$ cat src/rtl/pll_drp_ctrl.sv
// PLL DRP reconfiguration controller: holds the PLL in reset, applies a table of
// read-modify-write DRP updates, then releases reset and waits for lock.
module pll_drp_ctrl #(
  parameter int NUM_MAX      = 8,
  parameter int DRDY_TIMEOUT = 64,
  parameter int LOCK_TIMEOUT = 4096
) (
  input  logic        DCLK,
  input  logic        RST_N,
  input  logic        START,
  input  logic        CFG_WE,
  input  logic [2:0]  CFG_IDX,
  input  logic [6:0]  CFG_ADDR,
  input  logic [15:0] CFG_MASK,
  input  logic [15:0] CFG_DATA,
  input  logic [3:0]  CFG_NUM,
  output logic [6:0]  DADDR,
  output logic        DEN,
  output logic        DWE,
  output logic [15:0] DI,
  input  logic [15:0] DO,
  input  logic        DRDY,
  output logic        PLL_RST,
  input  logic        LOCKED,
  output logic        BUSY,
  output logic        DONE,
  output logic        ERR
);

  localparam int TMAX = (DRDY_TIMEOUT > LOCK_TIMEOUT) ? DRDY_TIMEOUT : LOCK_TIMEOUT;
  localparam int TW   = $clog2(TMAX + 1);
  localparam logic [TW-1:0] DRDY_LAST = TW'(DRDY_TIMEOUT - 1);
  localparam logic [TW-1:0] LOCK_LAST = TW'(LOCK_TIMEOUT - 1);
  localparam logic [3:0]    NUM_CAP   = 4'(NUM_MAX);

  typedef enum logic [2:0] {
    IDLE, ASSERT_RST, RD_REQ, RD_WAIT, WR_REQ, WR_WAIT, RELEASE, WAIT_LOCK
  } state_e;

  state_e        state_q, state_d;
  logic [2:0]    idx_q, idx_d;
  logic [3:0]    count_q, count_d;
  logic [TW-1:0] timer_q, timer_d;
  logic [15:0]   doCap_q, doCap_d;
  logic          err_q, err_d;
  logic          done_q, done_d;

  logic [6:0]    tblAddr_q [8];
  logic [15:0]   tblMask_q [8];
  logic [15:0]   tblData_q [8];

  logic          tblWe;
  logic [TW-1:0] timerInc;
  logic          reqState;

  assign tblWe    = CFG_WE && (state_q == IDLE) && ({1'b0, CFG_IDX} < NUM_CAP);
  assign timerInc = (timer_q == '1) ? timer_q : timer_q + 1'b1;

  always_ff @(posedge DCLK) begin
    if (!RST_N) begin
      for (int i = 0; i < 8; i++) begin
        tblAddr_q[i] <= '0;
        tblMask_q[i] <= '0;
        tblData_q[i] <= '0;
      end
    end else if (tblWe) begin
      tblAddr_q[CFG_IDX] <= CFG_ADDR;
      tblMask_q[CFG_IDX] <= CFG_MASK;
      tblData_q[CFG_IDX] <= CFG_DATA;
    end
  end

  always_ff @(posedge DCLK) begin
    if (!RST_N) begin
      state_q <= IDLE;
      idx_q   <= '0;
      count_q <= '0;
      timer_q <= '0;
      doCap_q <= '0;
      err_q   <= 1'b0;
      done_q  <= 1'b0;
    end else begin
      state_q <= state_d;
      idx_q   <= idx_d;
      count_q <= count_d;
      timer_q <= timer_d;
      doCap_q <= doCap_d;
      err_q   <= err_d;
      done_q  <= done_d;
    end
  end

  // The timer is zeroed by the state that hands over to each wait state.
  always_comb begin
    state_d = state_q;
    idx_d   = idx_q;
    count_d = count_q;
    timer_d = timer_q;
    doCap_d = doCap_q;
    err_d   = err_q;
    done_d  = 1'b0;
    case (state_q)
      IDLE: begin
        if (START && !done_q) begin
          count_d = (CFG_NUM > NUM_CAP) ? NUM_CAP : CFG_NUM;
          err_d   = 1'b0;
          idx_d   = '0;
          state_d = ASSERT_RST;
        end
      end
      ASSERT_RST: state_d = (count_q == 4'd0) ? RELEASE : RD_REQ;
      RD_REQ: begin
        timer_d = '0;
        state_d = RD_WAIT;
      end
      RD_WAIT: begin
        if (DRDY) begin
          doCap_d = DO;
          state_d = WR_REQ;
        end else if (timer_q >= DRDY_LAST) begin
          err_d   = 1'b1;
          state_d = RELEASE;
        end else begin
          timer_d = timerInc;
        end
      end
      WR_REQ: begin
        timer_d = '0;
        state_d = WR_WAIT;
      end
      WR_WAIT: begin
        if (DRDY) begin
          if (({1'b0, idx_q} + 4'd1) < count_q) begin
            idx_d   = idx_q + 3'd1;
            state_d = RD_REQ;
          end else begin
            state_d = RELEASE;
          end
        end else if (timer_q >= DRDY_LAST) begin
          err_d   = 1'b1;
          state_d = RELEASE;
        end else begin
          timer_d = timerInc;
        end
      end
      RELEASE: begin
        timer_d = '0;
        state_d = WAIT_LOCK;
      end
      WAIT_LOCK: begin
        if (LOCKED) begin
          done_d  = 1'b1;
          state_d = IDLE;
        end else if (timer_q >= LOCK_LAST) begin
          err_d   = 1'b1;
          done_d  = 1'b1;
          state_d = IDLE;
        end else begin
          timer_d = timerInc;
        end
      end
      default: state_d = IDLE;
    endcase
  end

  assign reqState = (state_q == RD_REQ) || (state_q == WR_REQ);
  assign DEN      = reqState;
  assign DWE      = (state_q == WR_REQ);
  assign DADDR    = reqState ? tblAddr_q[idx_q] : '0;
  assign DI       = (state_q == WR_REQ)
                  ? ((doCap_q & tblMask_q[idx_q]) | (tblData_q[idx_q] & ~tblMask_q[idx_q]))
                  : '0;
  assign PLL_RST  = (state_q == ASSERT_RST) || (state_q == RD_REQ) || (state_q == RD_WAIT)
                 || (state_q == WR_REQ) || (state_q == WR_WAIT);
  assign BUSY     = (state_q != IDLE);
  assign DONE     = done_q;
  assign ERR      = err_q;

endmodule

$ cat config.mk
export PLATFORM = asap7
export DESIGN_NAME = pll_drp_ctrl
export DESIGN_NICKNAME = d
export VERILOG_FILES = /design/src/rtl/pll_drp_ctrl.sv
export SDC_FILE = /design/constraint.sdc
export NUM_CORES = 1
export LEC_CHECK = 0
export BUFFER_PORTS_ARGS = -buffer_cell BUFx2_ASAP7_75t_R
export CAP_MARGIN = 30
export CORE_MARGIN = 2
export CORE_UTILIZATION = 50
export CORNER = BC
export DETAILED_ROUTE_END_ITERATION = 8
export PLACE_DENSITY = 0.73
export SYNTH_ARGS = -nofsm -noshare
export SYNTH_HDL_FRONTEND = slang
export SYNTH_SLANG_ARGS = --single-unit
$ cat constraint.sdc
# times in ps, capacitances in fF
create_clock -name DCLK -period 230 [get_ports DCLK]
set_clock_uncertainty 20 [all_clocks]
set_input_delay 0 -clock DCLK [delete_from_list [all_inputs] [get_ports DCLK]]
set_output_delay 0 -clock DCLK [all_outputs]
set_load 2 [all_outputs]
$ cat asap7_excerpts/config.mk
# From asap7/config.mk (excerpt)
# The design's config.mk overrides what is set with ?=.
export DONT_USE_CELLS          = *x1p*_ASAP7* *xp*_ASAP7*
export DONT_USE_CELLS          += SDF* ICG*
export IO_PLACER_H             ?= M4
export IO_PLACER_V             ?= M5
export PLACE_DENSITY ?= 0.60
export MIN_ROUTING_LAYER       ?= M2
export MIN_CLK_ROUTING_LAYER   ?= M4
export MAX_ROUTING_LAYER       ?= M7
$ cat asap7_excerpts/tech.lef
# From asap7/lef/asap7_tech_1x_201209.lef (excerpt)
LAYER M2
  TYPE ROUTING ;
  DIRECTION HORIZONTAL ;
  WIDTH 0.018 ;
  PITCH 0.045 0.036 ;
END M2
LAYER M3
  TYPE ROUTING ;
  DIRECTION VERTICAL ;
  PITCH 0.036 ;
  WIDTH 0.018 ;
END M3
LAYER M4
  TYPE ROUTING ;
  DIRECTION HORIZONTAL ;
  PITCH 0.048 ;
  WIDTH 0.024 ;
END M4
LAYER M5
  TYPE ROUTING ;
  DIRECTION VERTICAL ;
  PITCH 0.048 ;
  WIDTH 0.024 ;
END M5
LAYER M6
  TYPE ROUTING ;
  DIRECTION HORIZONTAL ;
  PITCH 0.064 ;
  WIDTH 0.032 ;
END M6
LAYER M7
  TYPE ROUTING ;
  DIRECTION VERTICAL ;
  PITCH 0.064 ;
  WIDTH 0.032 ;
  TYPE ROUTING ;
  DIRECTION VERTICAL ;
END M7
# From asap7/lef/asap7sc7p5t_28_R_1x_220121a.lef (excerpt)
SITE asap7sc7p5t
  CLASS CORE ;
  SIZE 0.054 BY 0.270 ;
END asap7sc7p5t
$ cat asap7_excerpts/setRC.tcl
# From asap7/setRC.tcl (excerpt)
# Resistance in kohm and capacitance in fF, per um of wire. Final timing uses extracted values instead.
set_layer_rc -layer M2 -resistance 4.62311E-02 -capacitance 1.84542E-01
set_layer_rc -layer M3 -resistance 3.63251E-02 -capacitance 1.53955E-01
set_layer_rc -layer M4 -resistance 2.03083E-02 -capacitance 1.89434E-01
set_layer_rc -layer M5 -resistance 1.93005E-02 -capacitance 1.71593E-01
set_layer_rc -layer M6 -resistance 1.18619E-02 -capacitance 1.76146E-01
set_layer_rc -layer M7 -resistance 1.25311E-02 -capacitance 1.47030E-01
set_wire_rc -signal -resistance 3.23151E-02 -capacitance 1.73323E-01
set_wire_rc -clock -resistance 5.13971E-02 -capacitance 1.44549E-01
$ cat asap7_excerpts/cells.lib
/* Excerpt of the cell library that the flow read, with its values unchanged. Cells: for some kinds
   of gate, the type with the most total area after synthesis of run 1. Some cells of the worst
   setup path after layout of run 1 are included. Some of that path's arcs have their delay table,
   with only the index points near the path's slews and loads. Where several tables fit an arc's
   edges, the slowest sets its delay; tables that set no delay on this path are left out. Units and
   nominal conditions, the same in each file, are given once. Everything else is left out. */
/* asap7/lib/NLDM/asap7sc7p5t_AO_RVT_FF_nldm_211120.lib.gz */
library (asap7sc7p5t_AO_RVT_FF_nldm_211120) {
  delay_model : table_lookup;
  capacitive_load_unit (1,ff);
  leakage_power_unit : "1pW";
  time_unit : "1ps";
  voltage_unit : "1V";
  input_threshold_pct_fall : 50;
  input_threshold_pct_rise : 50;
  nom_temperature : 0;
  nom_voltage : 0.77;
  output_threshold_pct_fall : 50;
  output_threshold_pct_rise : 50;
  slew_lower_threshold_pct_fall : 10;
  slew_lower_threshold_pct_rise : 10;
  slew_upper_threshold_pct_fall : 90;
  slew_upper_threshold_pct_rise : 90;
  operating_conditions (PVT_0P77V_0C) {
    process : 1;
    temperature : 0;
    voltage : 0.77;
  }
  cell (AO21x1_ASAP7_75t_R) {
    area : 0.08748;
    leakage_power () {
      value : 82.0151;
    }
    pin (Y) {
      direction : output;
      function : "(A1 * A2) + (B)";
    }
    pin (A1) {
      direction : input;
      capacitance : 0.620008;
    }
    pin (A2) {
      direction : input;
      capacitance : 0.634173;
    }
    pin (B) {
      direction : input;
      capacitance : 0.634463;
    }
  }
}
/* asap7/lib/NLDM/asap7sc7p5t_INVBUF_RVT_FF_nldm_220122.lib.gz */
library (asap7sc7p5t_INVBUF_RVT_FF_nldm_211120) {
  lu_table_template (delay_template_7x7_x1) {
    variable_1 : input_net_transition;
    variable_2 : total_output_net_capacitance;
  }
  cell (BUFx3_ASAP7_75t_R) {
    area : 0.08748;
    pin (Y) {
      direction : output;
      function : "A";
      timing () {
        related_pin : "A";
        timing_sense : positive_unate;
        timing_type : combinational;
        cell_fall (delay_template_7x7_x1) {
          index_1 ("5, 10, 20");
          index_2 ("1.44, 2.88");
          values ( \
            "12.1753, 13.7857", \
            "13.7892, 15.4008", \
            "16.8735, 18.4813" \
          );
        }
      }
    }
    pin (A) {
      direction : input;
      capacitance : 0.693513;
    }
  }
  cell (BUFx4f_ASAP7_75t_R) {
    area : 0.11664;
    pin (Y) {
      direction : output;
      function : "A";
      timing () {
        related_pin : "A";
        timing_sense : positive_unate;
        timing_type : combinational;
        cell_fall (delay_template_7x7_x1) {
          index_1 ("20, 40");
          index_2 ("5.76, 11.52, 23.04");
          values ( \
            "19.7144, 23.497, 30.4303", \
            "24.4244, 28.3201, 35.3996" \
          );
        }
      }
    }
    pin (A) {
      direction : input;
      capacitance : 1.08995;
    }
  }
}
/* asap7/lib/NLDM/asap7sc7p5t_OA_RVT_FF_nldm_211120.lib.gz */
library (asap7sc7p5t_OA_RVT_FF_nldm_211120) {
  lu_table_template (delay_template_7x7_x1) {
    variable_1 : input_net_transition;
    variable_2 : total_output_net_capacitance;
  }
  cell (OA211x2_ASAP7_75t_R) {
    area : 0.11664;
    leakage_power () {
      value : 109.87;
    }
    pin (Y) {
      direction : output;
      function : "(A1 * B * C) + (A2 * B * C)";
      timing () {
        related_pin : "B";
        timing_sense : positive_unate;
        timing_type : combinational;
        when : "(A1 * A2 * C)";
        cell_fall (delay_template_7x7_x1) {
          index_1 ("40, 80, 160");
          index_2 ("1.44, 2.88, 5.76");
          values ( \
            "37.2423, 40.0897, 44.6696", \
            "48.6831, 51.7503, 56.5542", \
            "65.2794, 68.6959, 73.9071" \
          );
        }
      }
    }
    pin (A1) {
      direction : input;
      capacitance : 0.541166;
    }
    pin (A2) {
      direction : input;
      capacitance : 0.570419;
    }
    pin (B) {
      direction : input;
      capacitance : 0.437017;
    }
    pin (C) {
      direction : input;
      capacitance : 0.447261;
    }
  }
}
/* asap7/lib/NLDM/asap7sc7p5t_SIMPLE_RVT_FF_nldm_211120.lib.gz */
library (asap7sc7p5t_SIMPLE_RVT_FF_nldm_250407) {
  lu_table_template (delay_template_7x7) {
    variable_1 : input_net_transition;
    variable_2 : total_output_net_capacitance;
  }
  cell (AND3x1_ASAP7_75t_R) {
    area : 0.08748;
    cell_leakage_power : 64.4823;
    leakage_power () {
      value : 64.4823;
    }
    pin (Y) {
      direction : output;
      function : "(A * B * C)";
      timing () {
        related_pin : "C";
        timing_sense : positive_unate;
        timing_type : combinational;
        cell_fall (delay_template_7x7) {
          index_1 ("5, 10, 20");
          index_2 ("0.72, 1.44, 2.88");
          values ( \
            "11.4215, 13.3751, 16.9057", \
            "13.1027, 15.0537, 18.5917", \
            "15.9746, 17.9579, 21.5274" \
          );
        }
      }
    }
    pin (A) {
      direction : input;
      capacitance : 0.653322;
    }
    pin (B) {
      direction : input;
      capacitance : 0.612447;
    }
    pin (C) {
      direction : input;
      capacitance : 0.645417;
    }
  }
  cell (OR3x1_ASAP7_75t_R) {
    area : 0.08748;
    pin (Y) {
      direction : output;
      function : "(A) + (B) + (C)";
      timing () {
        related_pin : "B";
        timing_sense : positive_unate;
        timing_type : combinational;
        cell_fall (delay_template_7x7) {
          index_1 ("5, 10, 20");
          index_2 ("1.44, 2.88, 5.76");
          values ( \
            "21.7814, 26.0397, 33.4254", \
            "22.8326, 27.0857, 34.4821", \
            "25.0305, 29.2927, 36.6892" \
          );
        }
      }
    }
    pin (A) {
      direction : input;
      capacitance : 0.653695;
    }
    pin (B) {
      direction : input;
      capacitance : 0.613187;
    }
    pin (C) {
      direction : input;
      capacitance : 0.646268;
    }
  }
}
/* asap7/lib/NLDM/asap7sc7p5t_SEQ_RVT_FF_nldm_220123.lib */
library (asap7sc7p5t_SEQ_RVT_FF_nldm_220123) {
  lu_table_template (delay_template_7x7) {
    variable_1 : input_net_transition;
    variable_2 : total_output_net_capacitance;
  }
  cell (DFFHQNx1_ASAP7_75t_R) {
    area : 0.2916;
    leakage_power () {
      value : 150.698;
    }
    pin (QN) {
      direction : output;
      function : "IQN";
    }
    pin (CLK) {
      direction : input;
      capacitance : 0.52201;
    }
    pin (D) {
      direction : input;
      capacitance : 0.62135;
    }
    ff (IQN,IQNN) {
      clocked_on : "CLK";
      next_state : "!D";
    }
  }
  cell (DFFHQNx3_ASAP7_75t_R) {
    area : 0.32076;
    pin (QN) {
      direction : output;
      function : "IQN";
      timing () {
        related_pin : "CLK";
        timing_sense : non_unate;
        timing_type : rising_edge;
        cell_fall (delay_template_7x7) {
          index_1 ("10, 20");
          index_2 ("2.88, 5.76, 11.52, 23.04");
          values ( \
            "50.7415, 56.0784, 64.429, 77.0307", \
            "53.4892, 58.8273, 67.1793, 79.7628" \
          );
        }
      }
    }
    pin (CLK) {
      direction : input;
      capacitance : 0.522174;
    }
    pin (D) {
      direction : input;
      capacitance : 0.621641;
    }
    ff (IQN,IQNN) {
      clocked_on : "CLK";
      next_state : "!D";
    }
  }
}
== The excerpt's cells in the synthesized netlist of run 1 ==
{| class="wikitable"
|+ Cells by type
! cell !! number !! total area (µm²)
|-
| DFFHQNx1 || 356 || 103.810
|-
| AND3x1 || 362 || 31.668
|-
| AO21x1 || 305 || 26.681
|-
| OA211x2 || 169 || 19.712
|-
| OR3x1 || 71 || 6.211
|-
| BUFx3 || 11 || 0.962
|-
| BUFx4f || 2 || 0.233
|-
| types not in the excerpt (28) || 866 || 63.831
|-
| all cells || 2142 || 253.109
|}

== Slew, load and delay along the final worst setup path of run 1 ==
Loads are pin plus wire capacitance. Wire resistance can move a delay away from a plain table lookup.

* Kind: register to output
* Clock arrival at the launching flip-flop: 68.3 ps

{| class="wikitable"
|+ Arcs
! cell !! pins !! edges !! wire delay to the input (ps) !! slew at the input (ps) !! fanout !! output load (fF) !! cell delay (ps)
|-
| DFFHQNx3 || CLK->QN || rise->fall || 0.0 || 13.8 || 4 || 6.13 || 57.5
|-
| BUFx4f || A->Y || fall->fall || 0.4 || 28.7 || 12 || 11.52 || 23.8
|-
| BUFx24 || A->Y || fall->fall || 4.0 || 23.2 || 44 || 42.51 || 24.4
|-
| OA211x2 || B->Y || fall->fall || 26.8 || 85.7 || 1 || 0.77 || 48.4
|-
| OR3x1 || B->Y || fall->fall || 0.1 || 11.4 || 1 || 1.51 || 23.2
|-
| AND3x1 || C->Y || fall->fall || 0.3 || 13.1 || 1 || 1.15 || 15.1
|-
| BUFx3 || A->Y || fall->fall || 0.2 || 8.3 || 1 || 2.34 || 14.1
|}

* Data arrival time: 306.8 ps
* Data required time: 210.0 ps
* Setup slack: -96.8 ps

==> flow_metrics.env, run 1 <==
export IMPL_numCtsBuffers=19
export IMPL_wl_m4_mm=1.22
export IMPL_synth_fp_nets=2210
export IMPL_seq_area_frac_synth_pct=41.0
export IMPL_syn_area_per_cell_sq_um=0.118
export IMPL_max_cap_violations=0
export IMPL_fillers=2294
export IMPL_wl_per_cell_um=2.62
export IMPL_crit_fanout=44
export IMPL_die_w_um=26.5
export IMPL_post_route_min_period_ps=327
export IMPL_drt_iter0_markers=655
export IMPL_worst_ep_required_time_ps=210
export IMPL_cts_sinks=356
export IMPL_worstPathCellList="BUFx4f -> BUFx24 -> OA211x2 -> OR3x1 -> AND3x1 -> BUFx3"
export IMPL_core_area_sq_um=496
export IMPL_overflow=0
export IMPL_grt_usage_pct=11.4
export IMPL_slowest_delay_ps=57
export IMPL_syn_area_sq_um=253
export IMPL_hp_start="DO[11]"
export IMPL_grt_pass1_vias=19500
export IMPL_slew_headroom_pct=17.5
export IMPL_wl_m3_mm=3.71
export IMPL_setup_tns_ps=-7654
export IMPL_startpoint_type="register"
export IMPL_p_total_w=0.00490
export IMPL_place_area_sq_um=266
export IMPL_peakVddDrop_uv=7680
export IMPL_routed_wirelength_mm=7.62
export IMPL_drive_above_1_share_pct=39.4
export IMPL_std_cell_rows=82
export IMPL_design_area_sq_um=325
export IMPL_worstHoldPathType="in -> reg"
export IMPL_power_frac_seq_pct=50.6
export IMPL_fin_util_pct=65.6
export IMPL_grt_max_degree=116
export IMPL_io_buffers=96
export IMPL_cp_arrival_ps=307
export IMPL_worstSkewPairLatency_ps=70
export IMPL_preCtsSetupSlack_ps=-9.61
export IMPL_ys_flop_type="DFFHQNx1"
export IMPL_async_reset_ff_share_pct=0
export IMPL_combPwrFrac_pct=16.0
export IMPL_area_delta_synth_final_pct=28.5
export IMPL_clkSlewWorstSetupHoldPaths_ps=16
export IMPL_top_layer="M7"
export IMPL_holdPathStages=8
export IMPL_drv_slew=0
export IMPL_initial_utilization_pct=51.0
export IMPL_antennaDiodeCount=0
export IMPL_ios=97
export IMPL_switching_share_pct=25.5
export IMPL_hold_violations=0
export IMPL_end_kind="output pin"
export IMPL_worst_slew_pin_transition_ps=264
export IMPL_layout_nets=2800
export IMPL_period_share_pct=142
export IMPL_path_class="reg -> out"
export IMPL_clock_fmax_ghz=3.06
export IMPL_h_tree_depth=1
export IMPL_gp_congestion=0.579
export IMPL_place_hpwl_mm=4.14
export IMPL_slowest_stage="DFFHQNx3"
export IMPL_share_clk_of_total_power_pct=33.4
export IMPL_dr_pass1_iters=4
export IMPL_synth_cell_type_count=35
export IMPL_drc=0
export IMPL_fp_dieH_um=26.5
export IMPL_clockRootBuffer="BUFx8"
export IMPL_ys_ff_latch=356
export IMPL_p_sw_w=0.00125
export IMPL_vias_per_cell=7.76
export IMPL_power_density_nw_per_um2=15100
export IMPL_rr_startpoint="state_q[2]$_SDFFE_PN0P_"
export IMPL_status="finished with violations"
export IMPL_netlist_instances=2142
export IMPL_r2r_cells=11
export IMPL_grt_pass1_wl_mm=10.4
export IMPL_p_leak_nw=265
export IMPL_ant_nets=0
export IMPL_cts_tree="built"
export IMPL_rsz0062_at_grt="true"
export IMPL_clockBufferDepth=3
export IMPL_ys_warnings_count=1
export IMPL_violations="negative setup slack"
export IMPL_postLayoutSetupSlackWorst_ps=-96.8
export IMPL_die_area_sq_um=702
export IMPL_vias=22500
export IMPL_wl_m2_mm=2.51
export IMPL_final_setup_viol_count=337
export IMPL_p_int_w=0.00365
## timing repair
action | in CTS | in global routing
pin swaps | 98 | 167
resized for setup | 85 | 205
setup buffers | 10 | 39
hold buffers | 411 | 1
setup endpoints to repair | 60 | 347
endpoints found under the hold margin | 355 | 1
cloned | 7 | 47
## registers in the layout, summed over array words and instances, names as in the netlist, named ones only
signal and flops:
tblData_q 128, tblMask_q 128, tblAddr_q 56, doCap_q 16, timer_q 13, count_q 4
idx_q 3, state_q 3, DONE 1, ERR 1
## logic make-up after synthesis
logic type	count (synthesis)	share of synthesized area, %
AO/OA/AOI/OAI	580	23.2
XOR/XNOR	6	0.380
adder cells (fa/ha/maj)	1	0.0518
buffers and inverters	514	11.3
flip-flops	356	41.0
AND/OR/NAND/NOR	685	24.0
## Yosys cell counts, types with 7 or more instances
library cell  number  area share, %
AND2x2            13           0.45
AND3x1           362             13
AO21x1           305             11
AO21x2            40            1.6
AOI211x1           7           0.48
BUFx2            143            4.1
BUFx3             11           0.38
BUFx6f            14           0.81
DFFHQNx1         356             41
INVx1            344            5.9
NAND2x1          189            6.5
NOR2x1            24           0.83
OA211x2          169            7.8
OA21x2            31            1.3
OAI21x1            8           0.37
OR3x1             71            2.5
## cells in the final DEF, fill, tap and decap left out, types with 31 or more instances in the layout
cell type,count
OA211x2,169
BUFx2,488
DFFHQNx1,353
AND3x1,351
AO21x1,301
OR3x1,63
AO21x2,44
INVx1,338
BUFx6f,104
BUFx3,90
NAND2x1,182
BUFx12f,34
OA21x2,31
## final cells by class
class,instances,area [sq um],share of cell area (%)
clock buffers,24,6.39,1.96
clock inverters,4,0.919,0.282
inverters,344,15.2,4.67
multi-input cells,1272,123,37.7
flip-flops and latches,356,104,31.9
well taps,164,4.78,1.47
repair buffers,738,71.5,22.0
repair inverters,1,0.102,0.0314
## power groups by stage
stage | Clock (W) | Sequential, W | Combinational, W
2_1_floorplan | 0 | 0.00256 | 0.000388
3_3_place_gp | 0 | 0.00256 | 0.000521
3_5_place_dp | 0 | 0.00256 | 0.000525
4_1_cts | 0.00163 | 0.00248 | 0.000722
5_1_grt | 0.00169 | 0.00248 | 0.000810
6_report | 0.00164 | 0.00248 | 0.000785
## path summary, 6_finish.rpt
kind                                         to  slack [ps]
setup / recovery                       DADDR[6]         -97
hold / removal         doCap_q[11]$_SDFFE_PN0P_           2
setup reg to reg  tblMask_q[1][1]$_SDFFCE_PN0P_         -31
hold reg to reg        timer_q[12]$_SDFFE_PN0P_          28
## per-layer routing
| layer | up-vias | track usage, % |
|---|---|---|
| M7 | - | 0 |
| M6 | 4 | 0 |
| M5 | 5 | 1.75 |
| M4 | 152 | 2.89 |
| M3 | 2030 | 23.8 |
| M2 | 12000 | 26.9 |
| M1 | 8347 | - |
## worst max-delay path: cells and delay by family, from the launching register on
family          cells  cell delay (ps)
compound gates      1               48
buf+inv             3               62
simple gates        2               38
flops               1               57
## metrics by stage
stage,hold slack (ps),std cells
CTS,0.0999,2818
global route,0.296,2903
detailed placement,2.63,2362
finish,2.26,2903
global placement,2.70,2362
floorplan,-16.4,2142
Power figures use the tool's default switching activity.
==> run 2: changes to the inputs <==
--- a/config.mk
+++ b/config.mk
@@ -11,7 +11,8 @@
 export CORE_UTILIZATION = 50
 export CORNER = BC
 export DETAILED_ROUTE_END_ITERATION = 8
-export PLACE_DENSITY = 0.73
+export PLACE_DENSITY = 0.72
+export REMOVE_ABC_BUFFERS = 1
 export SYNTH_ARGS = -nofsm -noshare
 export SYNTH_HDL_FRONTEND = slang
 export SYNTH_SLANG_ARGS = --single-unit
==> run 2 against run 1 <==
  * The run still ends with negative setup slack unresolved
  * Clock power is 14% higher
  * Fmax is 6.4% higher
  * Worst hold slack worse by 1.2 ps
  * Non-clock buffer count is 45 lower
  * Global-route usage is 0.71 points lower
  * Via count is 3.2% lower
  * Register-to-register slack worse by 2 ps
  * Die area stayed put
  * First-iteration DRC count is 0.61% higher
  * Sequential power hardly changed
  * Critical path type unchanged
  * Largest cell class unchanged
  * Largest power group unchanged
  * Highest routed layer unchanged
==> flow_metrics.env, run 2 (synthesis gave the netlist of run 1 again) <==
export IMPL_worst_slew_pin_transition_ps=234
export IMPL_core_area_sq_um=496
export IMPL_clockBufferDepth=3
export IMPL_place_hpwl_mm=3.86
export IMPL_slowest_stage="DFFHQNx3"
export IMPL_layout_nets=2754
export IMPL_most_common_layout_cells="465 x BUFx2, 354 x DFFHQNx1, 353 x AND3x1"
export IMPL_worst_ep_required_time_ps=210
export IMPL_numCtsBuffers=19
export IMPL_drv_slew=0
export IMPL_rr_startpoint="state_q[1]$_SDFFE_PN0P_"
export IMPL_drt_iter0_markers=659
export IMPL_reg_top3="tblData_q (128), tblMask_q (128), tblAddr_q (56)"
export IMPL_io_buffers=96
export IMPL_holdPathStages=8
export IMPL_grt_usage_pct=10.7
export IMPL_postLayoutSetupSlackWorst_ps=-77.1
export IMPL_max_cap_violations=0
export IMPL_antennaDiodeCount=0
export IMPL_period_share_pct=134
export IMPL_violations="negative setup slack"
export IMPL_p_leak_nw=256
export IMPL_dr_pass1_iters=4
export IMPL_r2r_cells=10
export IMPL_combPwrFrac_pct=15.1
export IMPL_post_route_min_period_ps=307
export IMPL_reg2reg_slack_ps=-33
export IMPL_drive_above_1_share_pct=37.9
export IMPL_status="finished with violations"
export IMPL_p_int_w=0.00386
export IMPL_cts_sinks=356
export IMPL_final_common_cell="BUFx2"
export IMPL_fp_dieH_um=26.5
export IMPL_vias=21800
export IMPL_cts_tree="built"
export IMPL_std_cell_rows=82
export IMPL_finalNonFillerCells=2861
export IMPL_fillers=2439
export IMPL_hold_violations=0
export IMPL_design_area_sq_um=320
export IMPL_startpoint_type="register"
export IMPL_crit_buf_inv=3
export IMPL_die_w_um=26.5
export IMPL_ant_nets=0
export IMPL_h_tree_depth=1
export IMPL_setup_tns_ps=-8414
export IMPL_initial_utilization_pct=51.0
export IMPL_min_to="doCap_q[11]$_SDFFE_PN0P_"
export IMPL_final_setup_viol_count=340
export IMPL_power_frac_seq_pct=48.4
export IMPL_end_kind="output pin"
export IMPL_drc=0
export IMPL_slowest_delay_ps=51
export IMPL_area_delta_synth_final_pct=26.3
export IMPL_clockRootBuffer="BUFx8"
export IMPL_clkSlewWorstSetupHoldPaths_ps=19
export IMPL_grt_max_degree=129
export IMPL_p_total_w=0.00511
export IMPL_crit_family="simple AND/OR/NAND/NOR gates"
export IMPL_worstHoldPathType="in -> reg"
export IMPL_rsz0062_at_grt="true"
export IMPL_crit_top_cell="BUFx6f"
export IMPL_die_area_sq_um=702
export IMPL_timing_rr_end="tblData_q[3][0]$_SDFFCE_PN0P_"
export IMPL_fin_util_pct=64.5
export IMPL_worstSkewPairLatency_ps=70
export IMPL_slew_headroom_pct=27.0
export IMPL_crit_fanout=21
export IMPL_grt_pass1_vias=19000
export IMPL_vias_per_cell=7.62
export IMPL_switching_share_pct=24.4
export IMPL_cp_arrival_ps=287
export IMPL_ios=97
export IMPL_worstPathCellList="INVx1 -> BUFx6f -> OA211x2 -> OR3x1 -> NAND2x1 -> AND3x1 -> OA21x2 -> BUFx6f"
export IMPL_dp_cells=2345
export IMPL_power_density_nw_per_um2=16000
export IMPL_peakVddDrop_uv=7050
export IMPL_hp_start="DO[11]"
export IMPL_grt_pass1_wl_mm=9.94
export IMPL_overflow=0
export IMPL_wl_per_cell_um=2.48
export IMPL_routed_wirelength_mm=7.10
export IMPL_path_class="reg -> out"
export IMPL_gp_congestion=0.570
export IMPL_place_area_sq_um=264
export IMPL_p_sw_w=0.00125
export IMPL_share_clk_of_total_power_pct=36.5
export IMPL_clock_fmax_ghz=3.26
-- run 2: stage by stage --
step                setup WS (ps)  hold slack [ps]
floorplan                    -577            -19.8
global placement            -3.70             2.57
detailed placement          -5.35             2.67
CTS                         -73.7           0.0694
global route                -84.6           -0.479
finish                      -77.1             1.10
-- run 2: tightest hold or removal path: stages --
cell and delay [ps]:
BUFx2 10, BUFx2 12, BUFx2 12, BUFx2 12, BUFx2 12, BUFx2 12, BUFx2 12, OA211x2 21
-- run 2: area by class of cell --
type | count | area (sq um) | area share (%)
Multi-Input combinational cell | 1272 | 122 | 38.2
Sequential cell | 356 | 104 | 32.5
Clock inverter | 5 | 0.394 | 0.123
Tap cell | 164 | 4.78 | 1.50
Inverter | 344 | 15.1 | 4.73
Timing Repair Buffer | 693 | 65.4 | 20.5
Clock buffer | 27 | 8.11 | 2.53
-- run 2: worst max path at each step --
stage          startpoint        to  slack, ps  cells after the start
2_1_floorplan    register     DI[0]       -577                      6
3_5_place_dp     register     DI[0]         -5                      8
3_3_place_gp     register  DADDR[2]         -4                      6
5_1_grt          register     DI[7]        -85                      8
6_report         register     DI[7]        -77                      8
4_1_cts          register     DI[2]        -74                      9
-- run 2: timing repair --
action | in CTS | in global routing
hold buffers | 397 | 1
pin swaps | 20 | 230
setup buffers | 12 | 29
endpoints found under the setup margin | 38 | 295
cloned | 6 | 43
gates resized for setup | 84 | 193
endpoints found under the hold margin | 356 | 1
-- run 2: power groups by stage --
| stage | registers, W | clock network, W | logic (W) |
|---|---|---|---|
| finish | 0.00248 | 0.00187 | 0.000770 |
| global route | 0.00248 | 0.00192 | 0.000798 |
| CTS | 0.00248 | 0.00186 | 0.000693 |
| detailed placement | 0.00256 | 0 | 0.000520 |
| global placement | 0.00256 | 0 | 0.000516 |
| floorplan | 0.00257 | 0 | 0.000315 |
-- run 2: layer usage --
| metal | routed length [um] | share of wire, % | GRT usage [%] |
|---|---|---|---|
| M3 | 3510 | 49 | 22.7 |
| M4 | 1010 | 14 | 2.18 |
| M7 | 5 | 0.070 | 0 |
| M2 | 2420 | 34 | 25.4 |
| M5 | 153 | 2.2 | 1.40 |
| M6 | 3 | 0.042 | 0 |
==> run 3: changes to the inputs <==
--- a/config.mk
+++ b/config.mk
@@ -10,6 +10,7 @@
 export CORE_MARGIN = 2
 export CORE_UTILIZATION = 50
 export CORNER = BC
+export CTS_BUF_LIST = BUFx2_ASAP7_75t_R
 export DETAILED_ROUTE_END_ITERATION = 8
 export PLACE_DENSITY = 0.72
 export REMOVE_ABC_BUFFERS = 1
==> run 3 against run 2 <==
  * The flow still finishes with violations (negative setup slack)
  * Cell count rose by 7.3%
  * Largest power group unchanged
  * Combinational power rose by 6.1%
  * Register-to-register slack improved by 17 ps
  * Worst setup slack got worse by 17 ps
  * Core utilization rose by 1.6 points
  * Critical path depth fell by 1
  * Fmax fell by 5.4%
  * Critical path type unchanged
  * Global-route usage rose by 0.30 points
==> flow_metrics.env, run 3 (synthesis gave the netlist of run 1 again) <==
export IMPL_clkSlewWorstSetupHoldPaths_ps=19
export IMPL_finalNonFillerCells=3071
export IMPL_worstPathCellList="BUFx6f -> OA211x2 -> OR3x1 -> NAND2x1 -> AND3x1 -> OA21x2 -> BUFx3"
export IMPL_drt_iter0_markers=608
export IMPL_min_to="timer_q[2]$_SDFFE_PN0P_"
export IMPL_fp_dieH_um=26.5
export IMPL_drv_slew=0
export IMPL_numCtsBuffers=61
export IMPL_worst_ep_required_time_ps=210
export IMPL_reg2reg_slack_ps=-16
export IMPL_path_class="reg -> out"
export IMPL_period_share_pct=141
export IMPL_hold_violations=0
export IMPL_die_area_sq_um=702
export IMPL_vias_per_cell=7.46
export IMPL_h_tree_depth=2
export IMPL_wl_per_cell_um=2.38
export IMPL_rr_startpoint="state_q[2]$_SDFFE_PN0P_"
export IMPL_worst_slew_pin_transition_ps=180
export IMPL_reg_top3="tblData_q (128), tblMask_q (128), tblAddr_q (56)"
export IMPL_fin_util_pct=66.1
export IMPL_gp_congestion=0.570
export IMPL_grt_max_degree=129
export IMPL_place_hpwl_mm=3.86
export IMPL_crit_fanout=31
export IMPL_cts_sinks=356
export IMPL_max_cap_violations=0
export IMPL_grt_usage_pct=11.0
export IMPL_holdPathStages=6
export IMPL_die_w_um=26.5
export IMPL_end_kind="output pin"
export IMPL_power_density_nw_per_um2=14400
export IMPL_dr_pass1_iters=4
export IMPL_hp_start="RST_N"
export IMPL_layout_nets=2932
export IMPL_timing_rr_end="tblMask_q[4][14]$_SDFFCE_PN0P_"
export IMPL_io_buffers=96
export IMPL_initial_utilization_pct=51.0
export IMPL_grt_pass1_vias=19900
export IMPL_startpoint_type="register"
export IMPL_dp_cells=2345
export IMPL_worstSkewPairLatency_ps=82
export IMPL_postLayoutSetupSlackWorst_ps=-94.5
export IMPL_crit_family="simple AND/OR/NAND/NOR gates"
export IMPL_final_setup_viol_count=280
export IMPL_grt_pass1_wl_mm=10.2
export IMPL_whs_ps=4.61
export IMPL_drc=0
export IMPL_slew_headroom_pct=43.7
export IMPL_slowest_stage="DFFHQNx3"
export IMPL_rsz0062_at_grt="true"
export IMPL_regArea_sq_um=104
export IMPL_antennaDiodeCount=0
export IMPL_ant_nets=0
export IMPL_cts_tree="built"
export IMPL_drive_above_1_share_pct=42.6
export IMPL_peakVddDrop_uv=4360
export IMPL_post_route_min_period_ps=325
export IMPL_area_delta_synth_final_pct=29.6
export IMPL_vias=22900
export IMPL_overflow=0
export IMPL_slowest_delay_ps=56
export IMPL_clockRootBuffer="BUFx2"
export IMPL_worstHoldPathType="in -> reg"
export IMPL_status="finished with violations"
export IMPL_crit_buf_inv=2
export IMPL_preCtsSetupSlack_ps=-5.35
export IMPL_multiInputGateArea_sq_um=122
export IMPL_violations="negative setup slack"
export IMPL_clockBufferDepth=3
export IMPL_cp_arrival_ps=305
export IMPL_p_leak_nw=257
export IMPL_core_area_sq_um=496
export IMPL_r2r_cells=9
export IMPL_final_common_cell="BUFx2"
export IMPL_std_cell_rows=82
export IMPL_most_common_layout_cells="699 x BUFx2, 353 x DFFHQNx1, 353 x AND3x1"
export IMPL_fillers=2440
export IMPL_ios=97
export IMPL_routed_wirelength_mm=7.32
export IMPL_clock_fmax_ghz=3.08
[run 3: cell types whose count changed in the layout (fill, tap and decap cells not counted), moves of 2 or more]
cell	before	now
BUFx6f	103	89
BUFx4	1	4
BUFx4f	11	15
BUFx2	465	699
BUFx8	3	0
NAND2x1	183	181
BUFx3	85	97
BUFx12f	28	24
INVx3	5	1
NAND2x2	8	10
BUFx16f	16	0
BUFx24	5	1
INVx2	1	6
BUFx12	2	0
[run 3: stage by stage]
| stage | total power (W) | cell area (sq um) | setup TNS (ps) |
|---|---|---|---|
| 2_1_floorplan | 0.00288 | 239 | -35081 |
| 3_5_place_dp | 0.00308 | 264 | -33.3 |
| 6_report | 0.00473 | 328 | -3873 |
| 5_1_grt | 0.00484 | 328 | -4870 |
| 4_1_cts | 0.00464 | 310 | -1951 |
| 3_3_place_gp | 0.00307 | 264 | -22.3 |
[run 3: layout make-up]
type	count	share of cell area, %
Clock buffer	102	2.27
Clock inverter	4	0.0756
Inverter	344	4.62
Multi-Input combinational cell	1272	37.3
Sequential cell	356	31.7
Tap cell	164	1.46
Timing Repair Buffer	829	22.6
[run 3: worst reg2reg max path: stages, from the launching register on]
cell and delay [ps]:
DFFHQNx1 43, AND3x1 23, AND3x1 24, BUFx6f 19, NAND2x2 8, OR3x2 34
BUFx3 20, BUFx6f 14, AND3x1 17, AO21x2 18
[run 3: layer usage]
layer / routed length [um] / track usage, % / up-vias
M1: - / - / 8647
M2: 2450 / 25.4 / 12300
M3: 3610 / 23.1 / 1808
M4: 1080 / 2.90 / 176
M5: 177 / 1.95 / 0
M6: 0 / 0 / 0
M7: 0 / 0 / -
[run 3: worst max-delay path by stage]
stage                     startpoint  endpoint  slack (ps)  cells past startpoint
final                       register     DI[8]         -95                      7
after detailed placement    register     DI[0]          -5                      8
after global placement      register  DADDR[2]          -4                      6
after floorplan             register     DI[0]        -577                      6
after CTS                   register    DI[12]         -90                      9
after global routing        register     DI[6]        -105                      7
[run 3: where the power goes]
group | internal, W | switching (W) | leakage [nW]
clock | 0.000579 | 0.000871 | 4.58
combinational | 0.000440 | 0.000376 | 194
sequential | 0.00243 | 0.0000388 | 58.9
total | 0.00345 | 0.00129 | 257
[run 3: timing repair]
item | in CTS | in global routing
hold buffers | 496 | 29
setup buffers | 8 | 46
hold endpoints to repair | 356 | 61
gates resized for setup | 42 | 218
cloned | 0 | 46
pin swaps | 4 | 166
endpoints found under the setup margin | 30 | 294
